[config.mk]
export PLATFORM = ihp-sg13g2
export DESIGN_NAME = ex_csa_accum_resolve
export DESIGN_NICKNAME = d
export VERILOG_FILES = /design/src/rtl/ex_csa_pkg.sv /design/src/rtl/ex_csa_row.sv /design/src/rtl/ex_csa_accum_resolve.sv
export SDC_FILE = /design/constraint.sdc
export NUM_CORES = 1
export LEC_CHECK = 0
export BUFFER_PORTS_ARGS = -buffer_cell sg13g2_buf_2
export CAP_MARGIN = 20
export CORE_MARGIN = 24
export CORE_UTILIZATION = 35
export CTS_CLUSTER_SIZE = 4
export DETAILED_ROUTE_END_ITERATION = 8
export MAX_ROUTING_LAYER = Metal4
export SLEW_MARGIN = 10
export SYNTH_ARGS = -nofsm -noshare
export SYNTH_HDL_FRONTEND = slang
export SYNTH_SLANG_ARGS = --single-unit
[constraint.sdc]
create_clock -name clock -period 9.45 [get_ports clock]
set_clock_uncertainty 0.15 [all_clocks]
set_input_delay 0 -clock clock [delete_from_list [all_inputs] [get_ports clock]]
set_output_delay 0 -clock clock [all_outputs]
set_load 0.01 [all_outputs]
[src/rtl/ex_csa_pkg.sv]
// Shared definitions for the carry-save streaming accumulator.
//   state_e    : controller states (2-bit)
//   DEF_WIDTH  : default operand/result width
//   DEF_CHUNK  : default number of bits resolved per cycle
//   CNT_MAX    : saturation limit of the operand counter
package ex_csa_pkg;

    localparam int         DEF_WIDTH = 64;
    localparam int         DEF_CHUNK = 16;
    localparam logic [7:0] CNT_MAX   = 8'hFF;

    typedef enum logic [1:0] {
        ST_ACCUM   = 2'd0,
        ST_RESOLVE = 2'd1,
        ST_DONE    = 2'd2
    } state_e;

endpackage

[src/rtl/ex_csa_row.sv]
// Combinational WIDTH-bit 3:2 compressor row.
//   a, b, d : three addends
//   sum     : bitwise XOR of the addends
//   carry   : bitwise majority shifted up one place; the carry out of the MSB is
//             dropped so that sum + carry == a + b + d modulo 2^WIDTH
module ex_csa_row
    import ex_csa_pkg::*;
#(
    parameter int WIDTH = DEF_WIDTH
) (
    input  logic [WIDTH-1:0] a,
    input  logic [WIDTH-1:0] b,
    input  logic [WIDTH-1:0] d,
    output logic [WIDTH-1:0] sum,
    output logic [WIDTH-1:0] carry
);

    logic [WIDTH-1:0] maj;

    assign sum   = a ^ b ^ d;
    assign maj   = (a & b) | (a & d) | (b & d);
    assign carry = {maj[WIDTH-2:0], 1'b0};

endmodule

[src/rtl/ex_csa_accum_resolve.sv]
// Streaming carry-save accumulator with chunked carry resolution.
// Operands are folded into a redundant sum/carry pair, one per accepted beat,
// with no carry propagation in the loop. A flush beat starts a resolve phase that
// adds the pair CHUNK bits per cycle (ripple carry held in a flop between chunks),
// after which the result is offered on a valid/ready output.
//   clock, reset        : rising-edge clock, asynchronous active-high reset
//   inValid/inReady     : operand handshake; inReady only while accumulating
//   inData              : operand
//   inClear             : drop accumulated state before adding this beat
//   inFlush             : this beat is the last operand; begin resolve
//   outValid/outReady   : result handshake
//   outData             : resolved sum modulo 2^WIDTH (holds last result when idle)
//   outCount            : operands summed, saturating at 255
// WIDTH must be a multiple of CHUNK.
module ex_csa_accum_resolve
    import ex_csa_pkg::*;
#(
    parameter int WIDTH = DEF_WIDTH,
    parameter int CHUNK = DEF_CHUNK
) (
    input  logic             clock,
    input  logic             reset,
    input  logic             inValid,
    output logic             inReady,
    input  logic [WIDTH-1:0] inData,
    input  logic             inClear,
    input  logic             inFlush,
    output logic             outValid,
    input  logic             outReady,
    output logic [WIDTH-1:0] outData,
    output logic [7:0]       outCount
);

    localparam int            NCHK   = WIDTH / CHUNK;
    localparam int            KW     = (NCHK > 1) ? $clog2(NCHK) : 1;
    localparam logic [KW-1:0] K_LAST = KW'(NCHK - 1);

    function automatic logic [7:0] sat_inc(input logic [7:0] v);
        return (v == CNT_MAX) ? CNT_MAX : v + 8'd1;
    endfunction

    state_e           state_q, state_d;
    logic [WIDTH-1:0] s_q, s_d;
    logic [WIDTH-1:0] c_q, c_d;
    logic [7:0]       cnt_q, cnt_d;
    logic [KW-1:0]    k_q, k_d;
    logic             cy_q, cy_d;
    logic [WIDTH-1:0] out_data_q, out_data_d;
    logic [7:0]       out_cnt_q, out_cnt_d;

    logic             accept;
    logic [WIDTH-1:0] base_s, base_c;
    logic [WIDTH-1:0] row_s, row_c;
    logic [CHUNK-1:0] s_chk, c_chk;
    logic [CHUNK:0]   chk_sum;

    assign inReady  = (state_q == ST_ACCUM);
    assign outValid = (state_q == ST_DONE);
    assign outData  = out_data_q;
    assign outCount = out_cnt_q;
    assign accept   = inValid & inReady;

    assign base_s = inClear ? '0 : s_q;
    assign base_c = inClear ? '0 : c_q;

    ex_csa_row #(.WIDTH(WIDTH)) u_row (
        .a     (base_s),
        .b     (base_c),
        .d     (inData),
        .sum   (row_s),
        .carry (row_c)
    );

    // Chunk adder: one CHUNK-wide slice of S + C plus the carry from the slice below.
    assign s_chk   = s_q[k_q*CHUNK +: CHUNK];
    assign c_chk   = c_q[k_q*CHUNK +: CHUNK];
    assign chk_sum = {1'b0, s_chk} + {1'b0, c_chk} + {{CHUNK{1'b0}}, cy_q};

    always_comb begin
        state_d    = state_q;
        s_d        = s_q;
        c_d        = c_q;
        cnt_d      = cnt_q;
        k_d        = k_q;
        cy_d       = cy_q;
        out_data_d = out_data_q;
        out_cnt_d  = out_cnt_q;
        case (state_q)
            ST_ACCUM: begin
                if (accept) begin
                    s_d   = row_s;
                    c_d   = row_c;
                    cnt_d = inClear ? 8'd1 : sat_inc(cnt_q);
                    if (inFlush) begin
                        state_d = ST_RESOLVE;
                        k_d     = '0;
                        cy_d    = 1'b0;
                    end
                end
            end
            ST_RESOLVE: begin
                // Resolved slices overwrite S in place; that slice of S is no longer needed.
                s_d[k_q*CHUNK +: CHUNK] = chk_sum[CHUNK-1:0];
                cy_d = chk_sum[CHUNK];
                k_d  = k_q + 1'b1;
                if (k_q == K_LAST) begin
                    state_d    = ST_DONE;
                    out_data_d = s_d;
                    out_cnt_d  = cnt_q;
                end
            end
            ST_DONE: begin
                if (outReady) begin
                    state_d = ST_ACCUM;
                    s_d     = '0;
                    c_d     = '0;
                    cnt_d   = 8'd0;
                end
            end
            default: state_d = ST_ACCUM;
        endcase
    end

    always_ff @(posedge clock or posedge reset) begin
        if (reset) begin
            state_q    <= ST_ACCUM;
            s_q        <= '0;
            c_q        <= '0;
            cnt_q      <= 8'd0;
            k_q        <= '0;
            cy_q       <= 1'b0;
            out_data_q <= '0;
            out_cnt_q  <= 8'd0;
        end else begin
            state_q    <= state_d;
            s_q        <= s_d;
            c_q        <= c_d;
            cnt_q      <= cnt_d;
            k_q        <= k_d;
            cy_q       <= cy_d;
            out_data_q <= out_data_d;
            out_cnt_q  <= out_cnt_d;
        end
    end

endmodule
Word-level counts from Yosys, hierarchy flattened
Index checks and enable logic that the tools add are counted.

storage, ports and cells
  register bits after elaboration = 213
  input port bits = 70
  word-level logic and storage cells = 66

cells by class
  add/sub/neg operators = 5
  eq/ne operators = 8
  shift-type cells = 4
  multiplexer cells = 24
  bitwise gates (word level) = 8
  reductions and logical operators = 9

operators with widths
  kind                        count
  $mux W64                    5
  $pmux W64 S3                1
  $and A63 B63 Y63            3
  $pmux W64 S2                1
  $shiftx A64 B7 Y16          2
  $xor A64 B64 Y64            2
  $or A63 B63 Y63             2
  $bwmux W64                  1
  $shift A16 B34 Y64 const A  1
  $shiftx A16 B34 Y64         1
  $neg A6 Y34                 1
  $mux W8                     4
  $add A16 B16 Y17            1
  $add A17 B1 Y17             1
  $pmux W8 S2                 1
  $mux W2                     6
  $reduce_and A3 Y1           3
  $add A8 B1 Y8 const B       1
  $eq A8 B8 Y1 const B        1
  $ne A2 B1 Y1 const B        3
  $pmux W2 S3                 1
  $eq A2 B2 Y1 const B        2
  $pmux W2 S2                 1
  $reduce_and A4 Y1           1
  10 further kinds            12

Depth between registers and ports, before layout
Gate-level depths: netlist (run 1).

  depth after elaboration = 6
  mapped depth = 14
  mapped depth without buffers = 9

Modules after synthesis
Synthesis (run 1) repeated with hierarchy kept, for this count alone.

unflattened totals
  cells, all modules = 1426
  area, all modules = 23390.4 um^2

by module, submodules not included
  module                instances  cells an instance  area each (um^2)  seq. area each (um^2)
  ex_csa_accum_resolve  1          1107               20032.0           10434.6
  ex_csa_row            1          319                3358.5            0.0

Worst setup path after synthesis (run 1)
Ideal clock, no wire load.

  kind = register to register
  start = register k_q[0]
  end = register s_q[46]
  library setup time = 0.133 ns
  arrival = 1.757 ns
  setup slack = 7.410 ns
  cell stages (with the launch flop) = 13
  buffers on the path = 3
  period minus slack after synthesis = 2.040 ns
  cells stage by stage = dfrbpq_1 -> buf_16 -> buf_16 -> buf_4 -> mux4_1 -> or2_1 -> a221oi_1 -> nand3b_1 -> o21ai_1 -> a221oi_1 -> a21oi_2 -> xnor2_1 -> o21ai_1

on the way
  word-level cells in the longest chain between the ends = 6

RTL lines
  element                                RTL line                                                RTL
  from (decl)                            ex_csa_accum_resolve.sv:46                              logic [KW-1:0] k_q, k_d;
  from (signal assigned)                 ex_csa_accum_resolve.sv:139                             k_q <= k_d;
  $shiftx A64 B7 Y16 (on tied branches)  ex_csa_accum_resolve.sv:75, ex_csa_accum_resolve.sv:76
  $add A16 B16 Y17                       ex_csa_accum_resolve.sv:77                              assign chk_sum = {1'b0, s_chk} + {1'b0, c_chk} + {{CHUNK{1'b0}}, cy_q};
  $add A17 B1 Y17                        ex_csa_accum_resolve.sv:77
  $shiftx A16 B34 Y64                    ex_csa_accum_resolve.sv:103                             s_d[k_q*CHUNK +: CHUNK] = chk_sum[CHUNK-1:0];
  $bwmux W64 *                           ex_csa_accum_resolve.sv:103
  $pmux W64 S3 *                         ex_csa_accum_resolve.sv:88                              case (state_q)
  to (signal assigned)                   ex_csa_accum_resolve.sv:127                             s_q <= '0;
  to (signal assigned)                   ex_csa_accum_resolve.sv:136                             s_q <= s_d;
  to (decl)                              ex_csa_accum_resolve.sv:43                              logic [WIDTH-1:0] s_q, s_d;

Every way passes the cells marked *; elsewhere a longest branch is shown, timed or not.
A chain may end at the register's enable or synchronous reset.

Worst setup path in the final report (run 1)
  start = register k_q[1]
  end = register s_q[11]

The elaborated chain is that of the path after synthesis.

==> results of run 1 <==
-- worst max-delay path by stage --
stage,start,endpoint,slack (ns)
final,k_q[1],s_q[11],6.52
after global placement,k_q[1],s_q[11],6.77
after detailed placement,k_q[1],s_q[11],6.57
after global routing,k_q[1],s_q[11],6.31
after floorplan,reset,c_q[10],5.50
after CTS,k_q[1],s_q[11],6.57
-- report_power, final --
part	internal (mW)	switching, mW	total, mW
Combinational	0.824	1.17	1.99
Sequential	1.80	0.307	2.11
Clock	0.921	0.363	1.29
Total	3.54	1.84	5.39
-- layer usage --
metal	global-route usage [%]	wire [um]	up-vias
Metal5	-	0	-
Metal1	-	-	6211
Metal2	19.8	31600	5864
Metal4	0.157	2400	0
Metal3	12.9	27100	391
-- flip-flops by register name (all words and copies together) (netlist names) --
name and flops:
outData 64, s_q 64, c_q 63, cnt_q 8, outCount 8, k_q 2, state_q 2, cy_q 1
-- worst register-to-register path, stage delays in order, from the launching register on --
cell	delay, ns
sg13g2_dfrbpq_1	0.25
sg13g2_buf_1	0.27
sg13g2_mux2_1	0.24
sg13g2_a221oi_1	0.22
sg13g2_nand3b_1	0.13
sg13g2_nand3_1	0.32
sg13g2_a21oi_1	0.25
sg13g2_o21ai_1	0.27
sg13g2_a221oi_1	0.41
sg13g2_or4_1	0.19
sg13g2_nand4_1	0.10
-- cells by family after synthesis --
group                  after synthesis  synth area share, %
buffers and inverters              198                 6.24
flip-flops                         212                 43.0
XOR/XNOR                            81                 4.86
AO/OA/AOI/OAI                      487                 20.9
multiplexers                        75                 8.19
AND/OR/NAND/NOR                    496                 16.9
-- metrics by stage --
step | hold slack, ns | std cells | area [um^2] | power (mW) | worst slack, ns
after floorplan | -0.0687 | 1549 | 24200 | 3.48 | 5.50
after global placement | 0.0283 | 1686 | 25300 | 4.00 | 6.77
after detailed placement | 0.0305 | 1686 | 25300 | 4.05 | 6.57
after CTS | 0.0688 | 1824 | 29200 | 5.37 | 6.57
after global routing | 0.0678 | 1824 | 29200 | 5.67 | 6.31
final | 0.0955 | 1824 | 29200 | 5.39 | 6.52
-- placed cells by master, fill, tap and decap left out, types with 48 or more instances in the layout --
master and instances:
sg13g2_dfrbpq_1 212, sg13g2_nand2_1 186, sg13g2_o21ai_1 178, sg13g2_buf_2 143, sg13g2_buf_1 139, sg13g2_a21oi_1 132, sg13g2_nor2_1 105, sg13g2_a21o_1 87
sg13g2_dlygate4sd3_1 73, sg13g2_nor3_1 61, sg13g2_buf_16 56, sg13g2_inv_1 53, sg13g2_a22oi_1 48
-- area by class of cell --
class                           count  area (um^2)
Timing Repair Buffer              355         3500
Inverter                           53          288
Clock buffer                       65         2750
Sequential cell                   212        10400
Fill cell                        4071        38300
Multi-Input combinational cell   1139        12300
-- timing repair --
item,CTS,global route
setup endpoints to repair,0,0
resized for setup,0,0
setup buffers,0,0
hold endpoints to repair,136,0
hold buffers,73,0
==> flow_summary.toml, run 1 <==
[timing]
period_minus_slack_ns = 2.93
setup-violations-final = 0
timing.final.max_slew_violations = 0
hold_violations = 0
final_period_util_pct = 31.0
worst_slew_pin_slew_ns = 0.651
max_freq_mhz = 341
setup_repair_after_global_routing_missed_its_margin = "false"
final.setup.tns_ns = 0
fanout_violations = 0
slew_headroom_pct = 74.1

[routing]
detail_route.iter0.violations = 777
viasPerCell = 6.83
route.detailed.drc = 0
routed_wirelength_um = 61100
ant_nets = 0
via_count = 12500
wl_per_cell_um = 33.5
detail_route.first_pass.iterations = 5

[yosys]
syn-instance-count = 1549
yosys.cell_count.top_type = "sg13g2_dfrbpq_1"
synth_area_leaders = "sg13g2_dfrbpq_1 43%, sg13g2_o21ai_1 6.7%, sg13g2_nand2_1 5.6%, sg13g2_a21oi_1 5.0%, sg13g2_mux4_1 4.9%"
yosys_warns = 1
synth_seq_area_share_pct = 43.0
synth_top_area_share_pct = 43.0
synth-seq-cells = 212
syn-mean-instance-area_um2 = 15.6
syn-num-nets = 1619
synth_common_cells = "212 x sg13g2_dfrbpq_1, 186 x sg13g2_nand2_1, 178 x sg13g2_o21ai_1"
netlist-cell-type-count = 34
synth_largest_area_cell = "sg13g2_dfrbpq_1"
synth_area_um2 = 24200
synth_ff_type = "sg13g2_dfrbpq_1"

[floorplanning]
dieHeight_um = 311
top_level_ports = 144
dieWidth_um = 311
nWellTaps = 0
coreArea_um2 = 67500
floorplan.initialDensity_pct = 35.8
die_area_um2 = 96600
number_of_core_rows = 68

[critical_path]
critPathRequiredTime_ns = 9.50
r2r-end = "s_q[11]"
path_common_cell = "sg13g2_a221oi_1"
end_kind = "flip-flop"
crit_arrival_ns = 2.98
cp_startpoint_kind = "flip-flop"
regToRegSetupSlack_ns = 6.52
critical_path.n_buffers_inverters = 1
critical_path_class = "reg -> reg"
regToRegStartpoint = "k_q[1]"
cp_cell_sequence = "buf_1, mux2_1, a221oi_1, nand3b_1, nand3_1, a21oi_1, o21ai_1, a221oi_1, or4_1, nand4_1"
critical_path_peak_fanout = 8
ff2ff_path_depth = 10
largest_delay_share_family_worst_path = "compound AO/OA/AOI/OAI gates"
cpPeakStageDelay_ns = 0.41
critical_path_depth = 10
cp_slowest_cell = "sg13g2_a221oi_1"

[finish]
antenna-diode-count = 0
layout-area-overhead-vs-synth_pct = 20.8
nNetsFinal = 1893
finish.utilization_pct = 43.3
layout-drive-gt1-share_pct = 11.7

[pwr]
leakage_nw = 2590
power_density_nw_per_um2 = 184
ir_drop_v = 0.00685

[placement]
detailedPlacementHpwl_um = 47100
portBuffers = 143
gpl.final_weighted_congestion = 0.625

[global_route]
track_usage_pct = 11.1
grt_overflow = 0
via_count_of_the_first_global_routing_pass = 12400
grt_antenna_before_repair = 0
pin_count_of_the_biggest_net_entering_global_routing = 9
grt_pass1_wl_um = 91400

[clocking]
cts-buffers-inserted = 62
cts_tree = "built"
numClockSinks = 212
ctsHtreeMaxLevel = 3
clk_pin_slew_ns = 0.02
insertion_delay_ns = 0.34
max_buffers_root_to_sink = 3
clockRootBuffer = "sg13g2_buf_8"

[run]
max-cap-violations = 0

[hold_path]
min_delay_worst_endpoint = "c_q[1]"
min_path_cells = 4
min-delay-path-class = "in -> reg"
hold_path_startpoint = "inData[0]"

[outcome]
run_status = "finished clean"
No activity file was read; power rests on OpenSTA's default activity.
==> run 2: changes to the inputs <==
Clock period 9.45 ns to 3 ns, I/O delays scaled along.
==> run 2 against run 1 <==
  * Register-to-register slack lost 6.3 ns
  * Critical path depth is the same
  * Clock-buffer cell count is the same
  * Die area is the same
  * Largest cell class unchanged
==> flow_summary.toml, run 2 (same netlist as run 1, synthesis figures left out) <==
[finish]
layout-drive-gt1-share_pct = 11.9
ff_latch_area_um2 = 10400
final_common_cell = "sg13g2_dfrbpq_1"
final.fill_count = 4025
antenna-diode-count = 0
layout.cells.most_common_list = "212 x sg13g2_dfrbpq_1, 186 x sg13g2_nand2_1, 178 x sg13g2_o21ai_1, 146 x sg13g2_buf_1, 145 x sg13g2_buf_2"
nNetsFinal = 1900
layout-area-overhead-vs-synth_pct = 20.9
multi_input_area_um2 = 12300

[clocking]
postCtsSetupRepairBufs = 0
clk_pin_slew_ns = 0.02
max_buffers_root_to_sink = 3
insertion_delay_ns = 0.34
cts_tree = "built"
ctsHtreeMaxLevel = 3
clockRootBuffer = "sg13g2_buf_8"
numClockSinks = 212
cts-buffers-inserted = 62

[routing]
route.detailed.drc = 0
wl_metal4_um = 2630
wirelength_metal2_um = 31400
routed_wirelength_um = 61400
wl_per_cell_um = 33.5
dr_wl_metal3_um = 27400
detail_route.iter0.violations = 748
viasPerCell = 6.77
ant_nets = 0
detail_route.first_pass.iterations = 5
via_count = 12400

[timing]
timing.final.max_slew_violations = 0
final_period_util_pct = 91.5
period_minus_slack_ns = 2.75
setup-violations-final = 0
fanout_violations = 0
setup_repair_after_global_routing_missed_its_margin = "false"
slew_headroom_pct = 70.7
worst_slew_pin_slew_ns = 0.735
hold_violations = 0
final.setup.tns_ns = 0
max_freq_mhz = 364

[placement]
detailedPlacementHpwl_um = 47600
portBuffers = 143
gpl.final_weighted_congestion = 0.622

[floorplanning]
number_of_core_rows = 68
floorplan.initialDensity_pct = 35.8
coreArea_um2 = 67500
top_level_ports = 144
nWellTaps = 0
die_area_um2 = 96600
dieWidth_um = 311
dieHeight_um = 311

[pwr]
totalPowerFinal_mw = 17.0
leakage_nw = 2600
power_density_nw_per_um2 = 580
ir_drop_v = 0.0109

[hold_path]
min-delay-path-class = "in -> async"

[critical_path]
end_kind = "flip-flop"
crit_arrival_ns = 2.81
critPathRequiredTime_ns = 3.06
critical_path_class = "reg -> reg"
critical_path_peak_fanout = 7
cp_startpoint_kind = "flip-flop"

[global_route]
grt_pass1_wl_um = 92200
via_count_of_the_first_global_routing_pass = 12500
grt_antenna_before_repair = 0
pin_count_of_the_biggest_net_entering_global_routing = 9
track_usage_pct = 11.2
grt_overflow = 0

[run]
max-cap-violations = 0

[outcome]
run_status = "finished clean"
[run 2: changes by cell type in the layout (fill, tap and decap cells not counted)]
cell | previous run | this run
sg13g2_dlygate4sd3_1 | 73 | 69
sg13g2_inv_2 | 0 | 1
sg13g2_buf_2 | 143 | 145
sg13g2_buf_4 | 0 | 2
sg13g2_buf_1 | 139 | 146
sg13g2_inv_1 | 53 | 52
[run 2: repair_timing]
item,CTS,global route
hold buffers,69,0
endpoints found under the hold margin,132,0
gates resized for setup,0,0
[run 2: critical path, stage by stage, from the launching register on]
cell,delay [ns]
sg13g2_dfrbpq_1,0.31
sg13g2_buf_2,0.21
sg13g2_buf_1,0.22
sg13g2_mux4_1,0.31
sg13g2_xor2_1,0.14
sg13g2_and2_1,0.17
sg13g2_a21oi_1,0.12
sg13g2_o21ai_1,0.35
sg13g2_a22oi_1,0.25
sg13g2_xnor2_1,0.28
sg13g2_o21ai_1,0.11
[run 2: final cells by class]
cell class,instances,area share (%)
Inverter,53,0.993
Sequential cell,212,35.5
Timing Repair Buffer,362,12.1
Multi-Input combinational cell,1139,42.0
Clock buffer,65,9.41
[run 2: per-stage QoR]
stage          setup WS, ns  hold slack [ns]  utilization (%)  area, um^2  std cells
3_3_place_gp          0.435           0.0447             37.6       25400       1697
4_1_cts               0.310         0.000240             43.3       29200       1831
2_1_floorplan         0.821          -0.0687                -       24200       1549
5_1_grt               0.144           0.0290             43.3       29200       1831
3_5_place_dp          0.317           0.0474             37.6       25400       1697
6_report              0.254           0.0403             43.3       29200       1831
[run 2: path summary, 6_finish.rpt]
path	startpoint	endpoint	slack, ns	cells after the start
max reg2reg	k_q[0]	s_q[56]	0.25	10
min in group clock	inData[0]	c_q[1]	0.09	4
min	reset	c_q[21]	0.04	3
min reg2reg	outData[47]	outData[47]	0.13	2
max in group asynchronous	reset	cnt_q[1]	2.04	5
max	k_q[0]	s_q[56]	0.25	10
[run 2: per-layer routing]
layer / global-route usage [%] / up-vias / part of all wire (%)
Metal1: - / 6235 / -
Metal2: 19.9 / 5786 / 51
Metal3: 13.1 / 375 / 45
Metal4: 0.122 / 0 / 4.3
Metal5: - / - / 0
[run 2: report_power, final]
group	switching, mW	internal [mW]
clock	1.14	2.90
sequential	0.968	5.67
combinational	3.68	2.61
total	5.79	11.2
==> run 3: changes to the inputs <==
Settings changed: REMOVE_ABC_BUFFERS set to 1.
==> run 3 against run 2 <==
  * The run now ends with negative hold slack unresolved
  * Sequential share of layout area about the same
  * Routed wire length down 0.70%
  * Sequential power about the same
  * Combinational power about the same
  * Sequential cell count unchanged
  * First-iteration DRC count up 4.5%
  * Critical path depth unchanged
  * Design area about the same
  * Critical path type unchanged
==> flow_summary.toml, run 3 (same netlist as run 1, synthesis figures left out) <==
[outcome]
run_status = "finished, violations left"
violations = "negative hold slack"

[placement]
gpl.final_weighted_congestion = 0.616
pre_cts_ws_ns = 0.221
post-place-cells = 1690
place_area_um2 = 25300
portBuffers = 143
detailedPlacementHpwl_um = 47100

[routing]
viasPerCell = 6.76
route.detailed.drc = 0
wirelength_metal2_um = 31100
dr_wl_metal3_um = 27600
wl_metal4_um = 2290
ant_nets = 0
detail_route.iter0.violations = 782
detail_route.first_pass.iterations = 5
routed_wirelength_um = 61000
via_count = 12300
wl_per_cell_um = 33.4

[floorplanning]
nWellTaps = 0
number_of_core_rows = 68
top_level_ports = 144
dieWidth_um = 311
coreArea_um2 = 67500
floorplan.initialDensity_pct = 35.8
dieHeight_um = 311
die_area_um2 = 96600

[timing]
worst_slew_pin_slew_ns = 0.492
setup_repair_after_global_routing_missed_its_margin = "false"
period_minus_slack_ns = 2.82
final_period_util_pct = 94.1
whs_ns = -0.00165
max_freq_mhz = 354
worst_slack_ns = 0.177
setup-violations-final = 0
hold_violations = 2
final.setup.tns_ns = 0
timing.final.max_slew_violations = 0
slew_headroom_pct = 80.4
fanout_violations = 0

[finish]
final.fill_count = 4045
layout.cells.non_filler = 1825
final_common_cell = "sg13g2_dfrbpq_1"
layout.cells.most_common_list = "212 x sg13g2_dfrbpq_1, 186 x sg13g2_nand2_1, 178 x sg13g2_o21ai_1, 151 x sg13g2_buf_2, 133 x sg13g2_buf_1"
finish.instance_area_um2 = 29200
layout-area-overhead-vs-synth_pct = 20.9
finish.utilization_pct = 43.3
layout-drive-gt1-share_pct = 12.2
nNetsFinal = 1894
antenna-diode-count = 0

[critical_path]
end_kind = "flip-flop"
crit_arrival_ns = 2.87
cp_startpoint_kind = "flip-flop"
critPathRequiredTime_ns = 3.05
regToRegSetupSlack_ns = 0.18
critical_path_class = "reg -> reg"
regToRegStartpoint = "k_q[0]"
r2r-end = "s_q[11]"
ff2ff_path_depth = 10
critical_path_peak_fanout = 8

[pwr]
leakage_nw = 2590
power_density_nw_per_um2 = 580
totalPowerFinal_mw = 16.9
ir_drop_v = 0.0101

[clocking]
cts-resized-gates = 0
max_buffers_root_to_sink = 3
clk_pin_slew_ns = 0.03
cts-buffers-inserted = 62
insertion_delay_ns = 0.34
numClockSinks = 212
cts_tree = "built"
ctsHtreeMaxLevel = 3
clockRootBuffer = "sg13g2_buf_8"

[global_route]
grt_overflow = 0
grt_antenna_before_repair = 0
via_count_of_the_first_global_routing_pass = 12500
track_usage_pct = 11.2
grt_pass1_wl_um = 92300
pin_count_of_the_biggest_net_entering_global_routing = 9

[hold_path]
min-delay-path-class = "in -> async"

[run]
max-cap-violations = 0
==> run 3: cell count changes in the layout (fill, tap and decap cells not counted) <==
| cell | before | now |
|---|---|---|
| sg13g2_dlygate4sd3_1 | 69 | 70 |
| sg13g2_inv_1 | 52 | 53 |
| sg13g2_buf_8 | 9 | 10 |
| sg13g2_buf_2 | 145 | 151 |
| sg13g2_buf_4 | 2 | 1 |
| sg13g2_buf_1 | 146 | 133 |
| sg13g2_inv_2 | 1 | 0 |
==> run 3: power by group <==
| part | switching [mW] | internal (mW) |
|---|---|---|
| clock | 1.14 | 2.90 |
| sequential | 0.973 | 5.67 |
| combinational | 3.64 | 2.61 |
| total | 5.75 | 11.2 |
==> run 3: repair_timing <==
action                    in CTS  in global routing
setup buffers                  0                  0
hold buffers                  70                  0
hold endpoints to repair     132                  0
==> run 3: final cells by class <==
type                            instances  area (um^2)  area share (%)
Multi-Input combinational cell       1139        12300            42.0
Timing Repair Buffer                  356         3520            12.0
Sequential cell                       212        10400            35.5
Clock buffer                           65         2750            9.42
Inverter                               53          288           0.987
==> run 3: how the worst max path moves through the flow <==
stage / cells after the start / end / slack [ns] / from
finish: 10 / s_q[11] / 0.18 / k_q[0]
global route: 10 / s_q[11] / 0.01 / k_q[0]
CTS: 10 / s_q[11] / 0.21 / k_q[0]
detailed placement: 10 / s_q[11] / 0.22 / k_q[0]
global placement: 10 / s_q[11] / 0.34 / k_q[0]
floorplan: 1 / c_q[10] / -0.95 / reset
==> run 3: layer usage <==
metal   track usage [%]  part of all wire (%)
Metal2             19.6                    51
Metal4            0.305                   3.8
Metal5                -                     0
Metal3             13.1                    45
==> run 3: critical path: stages, from the launching register on <==
cell and delay (ns):
sg13g2_dfrbpq_1 0.41, sg13g2_buf_2 0.27, sg13g2_nor2b_2 0.09, sg13g2_a221oi_1 0.22, sg13g2_nand3b_1 0.12, sg13g2_nand3_1 0.29
sg13g2_a21oi_1 0.21, sg13g2_o21ai_1 0.26, sg13g2_a221oi_1 0.39, sg13g2_or4_1 0.18, sg13g2_nand4_1 0.10
